==> src/rtl/coin_acceptor.sv <==
// Coin sensor front end: 2-flop sync, debounce and one-hot classify of three coin lines.
// Latency: coin_valid rises DEBOUNCE_CYCLES+1 edges after the raw line is first sampled; no backpressure.
// Optional COIN_COUNT_EN adds saturating accept/reject counters.
module coin_acceptor #(
    parameter int DEBOUNCE_CYCLES = 4,
    parameter int CNT_W           = 4
) (
    input  logic       clk,
    input  logic       reset,
    input  logic       sense_ten,
    input  logic       sense_twenty,
    input  logic       sense_fifty,
    output logic [1:0] coin,
    output logic       coin_valid,
    output logic       reject,
`ifdef COIN_COUNT_EN
    output logic [7:0] accept_count,
    output logic [7:0] reject_count,
`endif
    output logic       busy
);

    typedef enum logic [2:0] {
        IDLE,
        DEBOUNCE,
        EMIT,
        RELEASE,
        REJECT
    } state_t;

    localparam logic [CNT_W-1:0] DB_LIMIT = CNT_W'(DEBOUNCE_CYCLES);

    logic [2:0]       sync1_q;
    logic [2:0]       sync2_q;
    logic [2:0]       pat_q;
    logic [CNT_W-1:0] cnt_q;
    logic [CNT_W-1:0] cnt_d;
    state_t           state_q;
    logic [1:0]       coin_q;
    logic             coin_valid_q;
    logic             reject_q;
    logic             busy_q;
    logic             single;
    logic             multi;

    function automatic logic [1:0] code_of(input logic [2:0] p);
        if (p[2])      return 2'b10;
        else if (p[1]) return 2'b01;
        else           return 2'b00;
    endfunction

    always_ff @(posedge clk or negedge reset) begin
        if (!reset) begin
            sync1_q <= 3'b000;
            sync2_q <= 3'b000;
        end else begin
            sync1_q <= {sense_fifty, sense_twenty, sense_ten};
            sync2_q <= sync1_q;
        end
    end

    // s & (s-1) clears the lowest set bit, so zero means at most one bit set.
    assign single = (sync2_q != 3'b000) && ((sync2_q & (sync2_q - 3'b001)) == 3'b000);
    assign multi  = (sync2_q != 3'b000) && !single;
    assign cnt_d  = cnt_q + 1'b1;

    // Strobes are raised on the transition into EMIT/REJECT so they are high exactly while in that state.
    always_ff @(posedge clk or negedge reset) begin
        if (!reset) begin
            state_q      <= IDLE;
            pat_q        <= 3'b000;
            cnt_q        <= '0;
            coin_q       <= 2'b00;
            coin_valid_q <= 1'b0;
            reject_q     <= 1'b0;
            busy_q       <= 1'b0;
        end else begin
            coin_valid_q <= 1'b0;
            reject_q     <= 1'b0;
            case (state_q)
                IDLE: begin
                    if (single) begin
                        pat_q   <= sync2_q;
                        cnt_q   <= CNT_W'(1);
                        state_q <= DEBOUNCE;
                        busy_q  <= 1'b1;
                    end else if (multi) begin
                        state_q  <= REJECT;
                        reject_q <= 1'b1;
                        busy_q   <= 1'b1;
                    end
                end
                DEBOUNCE: begin
                    if (sync2_q == pat_q) begin
                        cnt_q <= cnt_d;
                        if (cnt_d == DB_LIMIT) begin
                            state_q      <= EMIT;
                            coin_q       <= code_of(pat_q);
                            coin_valid_q <= 1'b1;
                        end
                    end else if (multi) begin
                        state_q  <= REJECT;
                        reject_q <= 1'b1;
                    end else begin
                        state_q <= IDLE;
                        cnt_q   <= '0;
                        busy_q  <= 1'b0;
                    end
                end
                EMIT, REJECT: begin
                    state_q <= RELEASE;
                    cnt_q   <= '0;
                end
                RELEASE: begin
                    if (sync2_q == 3'b000) begin
                        if (cnt_d == DB_LIMIT) begin
                            state_q <= IDLE;
                            cnt_q   <= '0;
                            busy_q  <= 1'b0;
                        end else begin
                            cnt_q <= cnt_d;
                        end
                    end else begin
                        cnt_q <= '0;
                    end
                end
                default: begin
                    state_q <= IDLE;
                    cnt_q   <= '0;
                    busy_q  <= 1'b0;
                end
            endcase
        end
    end

    assign coin       = coin_q;
    assign coin_valid = coin_valid_q;
    assign reject     = reject_q;
    assign busy       = busy_q;

`ifdef COIN_COUNT_EN
    logic [7:0] acc_cnt_q;
    logic [7:0] rej_cnt_q;

    always_ff @(posedge clk or negedge reset) begin
        if (!reset) begin
            acc_cnt_q <= 8'd0;
            rej_cnt_q <= 8'd0;
        end else begin
            if (coin_valid_q && (acc_cnt_q != 8'hFF)) acc_cnt_q <= acc_cnt_q + 8'd1;
            if (reject_q && (rej_cnt_q != 8'hFF))     rej_cnt_q <= rej_cnt_q + 8'd1;
        end
    end

    assign accept_count = acc_cnt_q;
    assign reject_count = rej_cnt_q;
`endif

endmodule

==> config.mk <==
export PLATFORM = ihp-sg13g2
export DESIGN_NAME = coin_acceptor
export DESIGN_NICKNAME = d
export VERILOG_FILES = /design/src/rtl/coin_acceptor.sv
export SDC_FILE = /design/constraint.sdc
export NUM_CORES = 1
export LEC_CHECK = 0
export BUFFER_PORTS_ARGS = -buffer_cell sg13g2_buf_2
export CORE_AREA = 24 24 114 117
export CTS_BUF_LIST = sg13g2_buf_4
export CTS_CLUSTER_DIAMETER = 60
export CTS_CLUSTER_SIZE = 8
export DETAILED_ROUTE_END_ITERATION = 12
export DIE_AREA = 0 0 138 141
export GPL_TIMING_DRIVEN = 1
export HOLD_SLACK_MARGIN = 0.12
export PLACE_DENSITY = 0.41
export SLEW_MARGIN = 20
export SYNTH_ARGS = -nofsm -noshare
export SYNTH_HDL_FRONTEND = slang
export SYNTH_SLANG_ARGS = --single-unit
==> constraint.sdc <==
create_clock -name clk -period 2.75 [get_ports clk]
set_clock_uncertainty 0.05 [all_clocks]
set_input_delay 0.275 -clock clk [delete_from_list [all_inputs] [get_ports clk]]
set_output_delay 0.275 -clock clk [all_outputs]
set_load 0.005 [all_outputs]
Word-level counts from Yosys, hierarchy flattened:

Cells that the tools add are included.

* register bits: 21
* bits in latches: 0
* bits in writable memories: 0
* memory bits (read-only): 0
* output and inout bits: 5
* memories kept: 0

* add/subtract/negate cells: 2
* multiply operators: 0
* div/mod/pow operators: 0
* order comparisons: 0
* equal/unequal tests: 14
* shift operators: 0
* multiplexer cells: 30
* bitwise logic cells: 2
* reductions and logical operators: 13

Operators with widths (number)
* $mux W3: 7
* $mux W4: 5
* $mux W1: 13
* $pmux W3 S4: 1
* $pmux W4 S3: 1
* $ne A2 B2 Y1 const B: 5
* $logic_not A3 Y1: 3
* $ne A3 B3 Y1 const B: 3
* $eq A3 B2 Y1 const B: 2
* $reduce_and A6 Y1: 1
* $add A4 B1 Y4 const B: 1
* $eq A4 B3 Y1 const B: 1
* $pmux W1 S4: 1
* $reduce_and A2 Y1: 2
* $reduce_and A4 Y1: 1
* $and A3 B3 Y3: 1
* $eq A3 B1 Y1 const B: 1
* $eq A3 B3 Y1: 1
* $eq A3 B3 Y1 const B: 1
* $reduce_and A3 Y1: 1
* $reduce_bool A3 Y1: 1
* $sub A3 B1 Y3 const B: 1
* $logic_and A1 B1 Y1: 2
* $mux W2: 1
* other kinds (4): 4

Logic depth before layout (Yosys ltp):

Gate-level depths: netlist of run 1.

* word-level depth: 9
* mapped depth: 6
* gate-level depth less buffers: 5

Worst setup path after synthesis of run 1:

No wires, ideal clock.

* path kind: flip-flop to flip-flop
* start point: reg sync2_q[1]
* end point: reg coin_q[1] (netlist: coin[1])
* library setup time: 118 ps
* arrival time: 947 ps
* data required time: 2582 ps
* path slack: 1635 ps
* stages on the path, launching flop included: 6
* buffers on the path: 1
* clock period less this slack: 1115 ps
* cell sequence: dfrbpq_1 -> buf_16 -> xor2_1 -> nor3_2 -> nand4_1 -> mux2_1

* longest elaborated chain between the ends: 2

Ends and longest elaborated chain
* start: declaration: RTL line 34 `logic [2:0] sync2_q;`
* start signal: assignment: RTL line 58 `sync2_q <= sync1_q;`
* $eq A3 B3 Y1: RTL line 94 `if (sync2_q == pat_q) begin`
* $reduce_and A3 Y1 (no line)
* end signal: assignment: RTL line 98 `coin_q <= code_of(pat_q);`
* end: declaration: RTL line 39 `logic [1:0] coin_q;`

Every way passes these cells.
A chain may end at the register's enable or synchronous reset.

Worst setup path after layout of run 1:

Ends and elaborated chain as after synthesis.

==> results.json, run 1 <==
{
  "min_from": "sync1_q[2]$_DFF_PN0_",
  "dr_wl_metal3_mm": 1.42,
  "tritoncts": "built",
  "n_antenna_cell": 0,
  "ys_seq_area_share_pct": 53.1,
  "taps": 0,
  "setup_violations": 0,
  "p_int_uw": 648,
  "syn_nets": 118,
  "pre_cts_ws_ns": 1.38,
  "die_height_um": 141,
  "rows": 23,
  "grt_usage_pct": 2.34,
  "routed-wl-metal4_um": 56,
  "place_hpwl_mm": 2.34,
  "worst_pin_slew_ns": 0.334,
  "vias": 863,
  "start_util_pct": 24.8,
  "cts-root-buf": "buf_4",
  "finalPower_uw": 876,
  "vias_per_cell": 6.39,
  "critPathRequiredTime_ns": 2.77,
  "grt_antenna_before_repair": 0,
  "syn-mean-instance-area_um2": 17.1,
  "drc": 0,
  "gp_congestion": 0.464,
  "r2r_start": "sync2_q[1]$_DFF_PN0_",
  "die_x_um": 138,
  "ys_warn_count": 1,
  "clock-sinks": 21,
  "min_delay_path_depth": 0,
  "drive_gt1_share_pct": 11.1,
  "status": "finished, final reports clean",
  "leakage_uw": 0.360,
  "slew_headroom_pct": 86.7,
  "wire_per_inst_um": 22.7,
  "dp_cells": 124,
  "fmax_mhz": 726,
  "h-tree-depth": 2,
  "rsz0062_at_grt": "false",
  "drt-initial-drc-count": 20,
  "cts_hold_buf": 3,
  "p_sw_uw": 227,
  "clkPwrFrac_pct": 16.0,
  "worstSetupEndpointType": "flop",
  "fillerInstances": 542,
  "yosysUniqueCellTypes": 25,
  "hold-path-endpoint": "sync2_q[2]$_DFF_PN0_",
  "drv_fanout": 0,
  "portBuffers": 9,
  "min_path_type": "reg -> reg",
  "synth_cells": 113,
  "critical_path_peak_fanout": 8,
  "clk_pin_slew_ns": 0.04,
  "drtPass1Iterations": 4,
  "cts_resized": 0,
  "fin_setup_tns_ns": 0,
  "finalCritPeriodShare_pct": 50.1,
  "die-area_mm2": 0.0195,
  "grt_pass1_wl_mm": 5.14,
  "metal2_length_mm": 1.58,
  "cts_setup_buffers": 0,
  "overflow": 0,
  "cap_violations": 0,
  "p_comb_share_pct": 22.2,
  "power_density_mw_per_mm2": 411,
  "slew_violations": 0,
  "reg2reg_depth": 5,
  "worstSetupStartpointType": "flop",
  "finalCriticalPeriod_ns": 1.38,
  "pwr-share-seq_pct": 61.8,
  "rr_endpoint": "coin[1]$_DFFE_PN0P_",
  "crit_type": "reg -> reg",
  "timing.final.hold_violations": 0,
  "regArea_mm2": 0.00103,
  "insertion_delay_ns": 0.19,
  "grt_max_degree": 9,
  "fin_ws_ns": 1.37,
  "switching_share_pct": 25.9,
  "cts.path.max_buffers": 2,
  "nets": 139,
  "coreArea_mm2": 0.00780,
  "cp.arrival_ns": 1.40,
  "drt-total-wl_mm": 3.06,
  "final_cells": 135,
  "io_pins": 10,
  "grt_pass1_vias": 877,
  "syn_area_mm2": 0.00194,
  "multi_input_area_um2": 793,
  "final_antenna_net_count": 0,
  "numCtsBuffers": 5,
  "reg2reg_slack_ns": 1.37,
  "ys_seq_elements": 21,
  "syn2layout_area_growth_pct": 9.83,
  "ir_worst_vdd_v": 0.00182
}
==> power by group through the flow <==
stage,registers [µW],clock network [µW],logic (µW)
floorplan,532,0,149
global placement,546,0,195
detailed placement,545,0,194
CTS,540,146,197
global route,549,158,221
finish,541,140,195
==> state kept, by name, indices dropped and copies added (netlist names) <==
register,flops
sync2_q,3
state_q,3
cnt_q,4
coin,2
coin_valid,1
sync1_q,3
pat_q,3
busy,1
reject,1
==> metal layers <==
metal | vias to the layer above | global-route usage, % | part of all wire (%)
Metal5 | - | 0 | 0
Metal4 | 0 | 0 | 1.8
Metal3 | 22 | 3.94 | 46
Metal2 | 388 | 5.60 | 52
Metal1 | 453 | - | -
==> area by class of cell <==
type	instances	area share, %
Clock inverter	3	0.767
Multi-Input combinational cell	80	37.3
Inverter	8	2.05
Timing Repair Buffer	18	8.18
Sequential cell	21	48.3
Clock buffer	5	3.41
==> layout by cell type (no fill, tap or decap) <==
master         count
a21o_1             6
a21oi_1           10
a221oi_1           3
a22oi_1            2
and2_1             1
and4_1             1
buf_1              6
buf_2              9
buf_4              5
dfrbpq_1          21
dlygate4sd3_1      3
inv_1             11
mux2_1             1
nand2_1            7
nand2b_1           6
nand3_1            5
nand3b_1           1
nand4_1            1
nor2_1            10
nor2b_1            2
nor3_1             4
nor3_2             1
nor4_1             1
o21ai_1           12
or2_1              1
xnor2_1            1
xor2_1             4
==> logic make-up (layout without fill, tap and decap cells) <==
group,after synthesis,count (layout),share of synthesized area [%]
compound gates,33,33,17.6
xor+xnor,5,5,3.75
buf+inv,12,34,5.99
flops,21,21,53.1
mux,1,1,0.936
simple gates,41,41,18.6
==> how the worst max path moves through the flow <==
stage / cells past startpoint / to / from
after global routing: 5 / coin[1]$_DFFE_PN0P_ / sync2_q[1]$_DFF_PN0_
after detailed placement: 5 / coin[1]$_DFFE_PN0P_ / sync2_q[1]$_DFF_PN0_
after floorplan: 5 / coin[1]$_DFFE_PN0P_ / sync2_q[1]$_DFF_PN0_
final: 5 / coin[1]$_DFFE_PN0P_ / sync2_q[1]$_DFF_PN0_
after CTS: 5 / coin[1]$_DFFE_PN0P_ / sync2_q[1]$_DFF_PN0_
after global placement: 5 / coin[1]$_DFFE_PN0P_ / sync2_q[1]$_DFF_PN0_
==> synthesized netlist by cell type (all sizes together) <==
cell type | n | area [µm²]
nand4 | 1 | 10.9
buf | 4 | 72.6
a22oi | 2 | 21.7
nand2b | 6 | 54.4
nand3b | 1 | 12.7
mux2 | 1 | 18.1
nor3 | 5 | 52.6
o21ai | 12 | 109
and2 | 1 | 9.07
nor2 | 10 | 72.6
nand3 | 5 | 45.4
xor2 | 4 | 58.1
a21o | 6 | 76.2
nand2 | 7 | 50.8
xnor2 | 1 | 14.5
nor4 | 1 | 10.9
and4 | 1 | 14.5
a221oi | 3 | 43.5
dfrbpq | 21 | 1030
nor2b | 2 | 18.1
a21oi | 10 | 90.7
or2 | 1 | 9.07
inv | 8 | 43.5
==> through the flow <==
step | hold WS, ns | utilization (%) | cell area [µm²]
2_1_floorplan | 0.134 | - | 1940
4_1_cts | 0.149 | 27.3 | 2130
3_3_place_gp | 0.136 | 25.5 | 1990
5_1_grt | 0.155 | 27.3 | 2130
3_5_place_dp | 0.137 | 25.5 | 1990
6_report | 0.148 | 27.3 | 2130
==> critical path, stage by stage, from the launching register on <==
cell	delay, ns
dfrbpq_1	0.23
buf_1	0.16
xor2_1	0.12
nor3_2	0.25
nand4_1	0.27
mux2_1	0.18
Note: power is estimated with default switching activity, not from simulation.
==> run 2, diff against run 1 <==
Settings changed: PLACE_DENSITY 0.41 to 0.43.
Clock period 2.75 ns to 1.2 ns, I/O delays scaled along.
==> run 2 against run 1 <==
Register-to-register slack worse by 1.3 ns. First-iteration DRC count is 35% lower. Sequential cell count stayed put. Fmax is 23% higher. Total power is 140% higher. Cell count is 8.9% higher. Sequential share of layout area is 2.5 points lower. Critical path depth stayed put. Setup slack worse by 1.3 ns. Clock power is 130% higher. Utilization is 1.5 points higher. Final area is 5.5% higher. Critical endpoint is now state_q[0]$_DFFE_PN0P_.
==> results.json, run 2 (synthesis results as in run 1) <==
{
  "design_area_mm2": 0.00225,
  "cts-root-buf": "buf_4",
  "grt_util_metal2_pct": 5.58,
  "leakage_uw": 0.353,
  "nets": 151,
  "finalCritPeriodShare_pct": 93.0,
  "place_hpwl_mm": 2.48,
  "vias": 862,
  "drt-total-wl_mm": 3.18,
  "tritoncts": "built",
  "slew_violations": 0,
  "grt_pass1_wl_mm": 4.99,
  "min_path_type": "reg -> reg",
  "cts.path.max_buffers": 2,
  "top_usage_layer": "Metal2",
  "setup_violations": 0,
  "worstSetupStartpointType": "flop",
  "die_x_um": 138,
  "final_common_cell": "dfrbpq_1",
  "taps": 0,
  "numCtsBuffers": 5,
  "power_density_mw_per_mm2": 920,
  "reg2reg_slack_ns": 0.08,
  "rsz0062_at_grt": "true",
  "io_pins": 10,
  "setup.worst_path.start": "sync2_q[1]$_DFF_PN0_",
  "largest_register_ffs": 4,
  "h-tree-depth": 2,
  "overflow": 0,
  "grt_antenna_before_repair": 0,
  "drive_gt1_share_pct": 12.9,
  "clk_pin_slew_ns": 0.04,
  "drv_fanout": 0,
  "fillerInstances": 548,
  "placed_cell_area_mm2": 0.00207,
  "finalCriticalPeriod_ns": 1.12,
  "die-area_mm2": 0.0195,
  "fin_setup_tns_ns": 0,
  "min_from": "sync1_q[1]$_DFF_PN0_",
  "coreArea_mm2": 0.00780,
  "use_metal3_pct": 4.03,
  "ir_worst_vdd_v": 0.00434,
  "portBuffers": 9,
  "drc": 0,
  "syn2layout_area_growth_pct": 15.9,
  "insertion_delay_ns": 0.19,
  "grt_usage_pct": 2.36,
  "status": "finished, final reports clean",
  "final_antenna_net_count": 0,
  "die_height_um": 141,
  "largest-register": "cnt_q",
  "cp.arrival_ns": 1.11,
  "worstSetupEndpointType": "flop",
  "clock-sinks": 21,
  "critPathRequiredTime_ns": 1.20,
  "worst_pin_slew_ns": 0.224,
  "r2r_start": "sync2_q[1]$_DFF_PN0_",
  "rows": 23,
  "timing.final.hold_violations": 0,
  "n_antenna_cell": 0,
  "fmax_mhz": 896,
  "slew_headroom_pct": 91.1,
  "final_cell_mix": "dfrbpq_1 (21), buf_1 (14), o21ai_1 (12)",
  "grt_pass1_vias": 844,
  "grt_max_degree": 9,
  "drt-initial-drc-count": 13,
  "crit_type": "reg -> reg",
  "start_util_pct": 24.8,
  "vias_per_cell": 5.86,
  "wire_per_inst_um": 21.6,
  "gp_congestion": 0.465,
  "drtPass1Iterations": 4,
  "cap_violations": 0,
  "use_metal4_pct": 0,
  "critical_path_peak_fanout": 6
}
run 2: cell types whose count changed in the layout (fill, tap and decap cells not counted):
cell           previous run  this run
buf_1                     6        14
nor4_2                    0         1
nor4_1                    1         0
buf_2                     9        11
buf_4                     5         6
dlygate4sd3_1             3         4
run 2: what timing repair did:
item | CTS | global route
gates resized for setup | 0 | 1
endpoints found under the hold margin | 8 | 0
setup buffers | 0 | 1
setup endpoints to repair | 0 | 4
hold buffers | 4 | 0
run 2: routing by layer:
metal | up-vias | wire, µm
Metal5 | - | 0
Metal4 | 0 | 58
Metal3 | 9 | 1490
Metal2 | 374 | 1630
Metal1 | 479 | -
run 2: critical path, cell delays in order, from the launching register on:
cell      delay [ns]
dfrbpq_1        0.24
xor2_1          0.14
nor3_2          0.16
buf_1           0.16
nand3_1         0.10
a221oi_1        0.13
run 2: path summary, 6_finish.rpt:
path	to	cells after the start
setup / recovery	state_q[0]$_DFFE_PN0P_	5
min in group asynchronous	sync2_q[2]$_DFF_PN0_	2
max in group asynchronous	cnt_q[1]$_DFFE_PN0P_	3
hold / removal	sync2_q[1]$_DFF_PN0_	0
setup reg to reg	state_q[0]$_DFFE_PN0P_	5
hold reg to reg	sync2_q[1]$_DFF_PN0_	0
run 2: through the flow:
stage | power [µW] | hold slack (ns) | utilization (%) | cells | setup WS (ns)
2_1_floorplan | 1560 | 0.102 | - | 113 | 0.0849
3_3_place_gp | 1740 | 0.137 | 26.5 | 134 | 0.0829
3_5_place_dp | 1740 | 0.134 | 26.5 | 134 | 0.0849
4_1_cts | 2060 | 0.147 | 28.5 | 146 | 0.0726
5_1_grt | 2190 | 0.153 | 28.8 | 147 | -0.0215
6_report | 2070 | 0.146 | 28.8 | 147 | 0.0836
run 2: area by class of cell:
cell class	instances	area [µm²]	share of cell area, %
timing repair buffer	30	281	12.5
clock inverter	3	16.3	0.727
clock buffer	5	72.6	3.23
sequential	21	1030	45.8
multi-input combinational	80	804	35.8
inverter	8	43.5	1.94
run 2: power by group:
group	switching [µW]	internal, µW
clock	156	161
sequential	80.1	1130
combinational	301	236
total	537	1530
==> run 3, diff against run 2 <==
Settings changed: ABC_AREA from default to 1, CORE_AREA 24 24 114 117 to 24 24 113 116, DIE_AREA 0 0 138 141 to 0 0 137 140.
==> run 3 against run 2 <==
Utilization decreased by 0.68 points. Synthesized area decreased by 2.2%. Largest power group unchanged. Critical endpoint is now cnt_q[3]$_DFFE_PN0P_. Clock power increased by 4%. Highest routed layer is now Metal3. Cell count increased by 2.0%. Sequential power increased by 5%.
==> results.json, run 3 <==
{
  "ys_seq_elements": 21,
  "pre_cts_ws_ns": 0.142,
  "leakage_uw": 0.353,
  "h-tree-depth": 2,
  "grt_pass1_wl_mm": 4.76,
  "ys_seq_area_share_pct": 54.3,
  "min_path_type": "reg -> reg",
  "rows": 23,
  "yosysUniqueCellTypes": 18,
  "finalCriticalPeriod_ns": 1.05,
  "grt_antenna_before_repair": 0,
  "syn2layout_area_growth_pct": 14.4,
  "clk_pin_slew_ns": 0.05,
  "finalCritPeriodShare_pct": 87.5,
  "cts.path.max_buffers": 2,
  "cap_violations": 0,
  "start_util_pct": 24.6,
  "yosys.area.top_type": "dfrbpq_1",
  "place_hpwl_mm": 2.10,
  "fin_ws_ns": 0.150,
  "vias": 782,
  "cts-root-buf": "buf_4",
  "die_height_um": 140,
  "grt_max_degree": 9,
  "ir_worst_vdd_v": 0.00776,
  "cp.arrival_ns": 1.07,
  "gp_congestion": 0.457,
  "grt_pass1_vias": 821,
  "drtPass1Iterations": 4,
  "portBuffers": 9,
  "yosys-top-cells-area": "dfrbpq_1 (54%), nand2_1 (14%), nor2_1 (4.6%), inv_1 (4.3%), xnor2_1 (3.1%)",
  "cts_resized": 0,
  "drv_fanout": 0,
  "worst_pin_slew_ns": 0.237,
  "fin_setup_tns_ns": 0,
  "critPathRequiredTime_ns": 1.22,
  "io_pins": 10,
  "status": "finished, final reports clean",
  "syn_area_mm2": 0.00190,
  "rsz0062_at_grt": "false",
  "final_common_cell": "nand2_1",
  "synth_cells": 124,
  "clock-sinks": 21,
  "vias_per_cell": 5.21,
  "synth.most_common_cell": "nand2_1",
  "worstSetupStartpointType": "flop",
  "coreArea_mm2": 0.00772,
  "setup_violations": 0,
  "fmax_mhz": 952,
  "drt-initial-drc-count": 28,
  "numCtsBuffers": 5,
  "syn-mean-instance-area_um2": 15.3,
  "nets": 154,
  "worstSetupEndpointType": "flop",
  "die_x_um": 137,
  "drc": 0,
  "tritoncts": "built",
  "ys_warn_count": 1,
  "n_antenna_cell": 0,
  "final_antenna_net_count": 0,
  "slew_headroom_pct": 90.5,
  "overflow": 0,
  "reg2reg_slack_ns": 0.15,
  "drive_gt1_share_pct": 17.3,
  "insertion_delay_ns": 0.19,
  "taps": 0,
  "final_cell_mix": "nand2_1 (37), dfrbpq_1 (21), inv_1 (18)",
  "die-area_mm2": 0.0192,
  "synth_top_area_share_pct": 54.3,
  "critical_path_peak_fanout": 7,
  "slew_violations": 0,
  "crit_type": "reg -> reg",
  "wire_per_inst_um": 18.9,
  "synthTopCellsByCount": "nand2_1 (37), dfrbpq_1 (21), inv_1 (15)",
  "syn_nets": 129,
  "power_density_mw_per_mm2": 975,
  "synth_flop_cell": "dfrbpq_1",
  "largest-register": "cnt_q",
  "grt_usage_pct": 2.22,
  "largest_register_ffs": 4,
  "drt-total-wl_mm": 2.83,
  "fillerInstances": 531,
  "timing.final.hold_violations": 0,
  "whs_ns": 0.142
}
-- run 3: cell count changes in the layout (fill, tap and decap cells not counted), sizes merged, moves of 6 or more --
cell,delta
o21ai,-8
a21o,-6
nand2,+33
inv,+9
nor2,+6
buf,-12
-- run 3: per-layer routing --
metal / up-vias / GRT usage (%) / wire length, µm
Metal1: 445 / - / -
Metal2: 337 / 4.96 / 1460
Metal3: 0 / 4.01 / 1370
Metal4: 0 / 0 / 0
Metal5: - / 0 / 0
-- run 3: what timing repair did --
item / in CTS / in global routing
hold buffers: 4 / 0
endpoints found under the hold margin: 7 / 0
setup buffers: 0 / 2
endpoints found under the setup margin: 0 / 1
-- run 3: power by group --
group          total [µW]  internal (µW)  switching, µW
clock                 331            161            170
sequential           1270           1160            108
combinational         516            232            284
total                2120           1550            562
-- run 3: path summary, 6_finish.rpt --
check	endpoint	cells past startpoint	from
max	cnt_q[3]$_DFFE_PN0P_	8	sync2_q[1]$_DFF_PN0_
max in group asynchronous	coin[0]$_DFFE_PN0P_	3	reset
min	sync2_q[1]$_DFF_PN0_	0	sync1_q[1]$_DFF_PN0_
min reg2reg	sync2_q[1]$_DFF_PN0_	0	sync1_q[1]$_DFF_PN0_
min in group asynchronous	cnt_q[3]$_DFFE_PN0P_	2	reset
max reg2reg	cnt_q[3]$_DFFE_PN0P_	8	sync2_q[1]$_DFF_PN0_
-- run 3: final cells by class --
class | instances | area, µm² | share of cell area [%]
flip-flops and latches | 21 | 1030 | 47.4
multi-input cells | 86 | 771 | 35.5
repair buffers | 18 | 185 | 8.53
inverters | 17 | 96.2 | 4.43
clock buffers | 5 | 72.6 | 3.34
clock inverters | 3 | 16.3 | 0.753
-- run 3: cell families after synthesis --
family	synth area share (%)
AOI/OAI and AO/OA	4.78
xor gates and xnor gates	6.12
buffers and inverters	5.07
DFF	54.3
muxes	0.957
and+or+nand+nor	28.8
-- run 3: per-stage QoR --
step	util (%)	area, µm²	cells	power, µW
after CTS	27.9	2150	148	2130
after detailed placement	25.9	2000	136	1790
final	28.1	2170	150	2120
after floorplan	-	1900	124	1650
after global placement	25.9	2000	136	1800
after global routing	28.1	2170	150	2250
-- run 3: critical path: stages, from the launching register on --
cell and delay [ns]:
dfrbpq_1 0.27, nand2_1 0.07, nand2_1 0.06, nand2b_1 0.10, nor2_1 0.07, nand2_1 0.12
nand2_1 0.09, nand2_1 0.06, o21ai_1 0.04
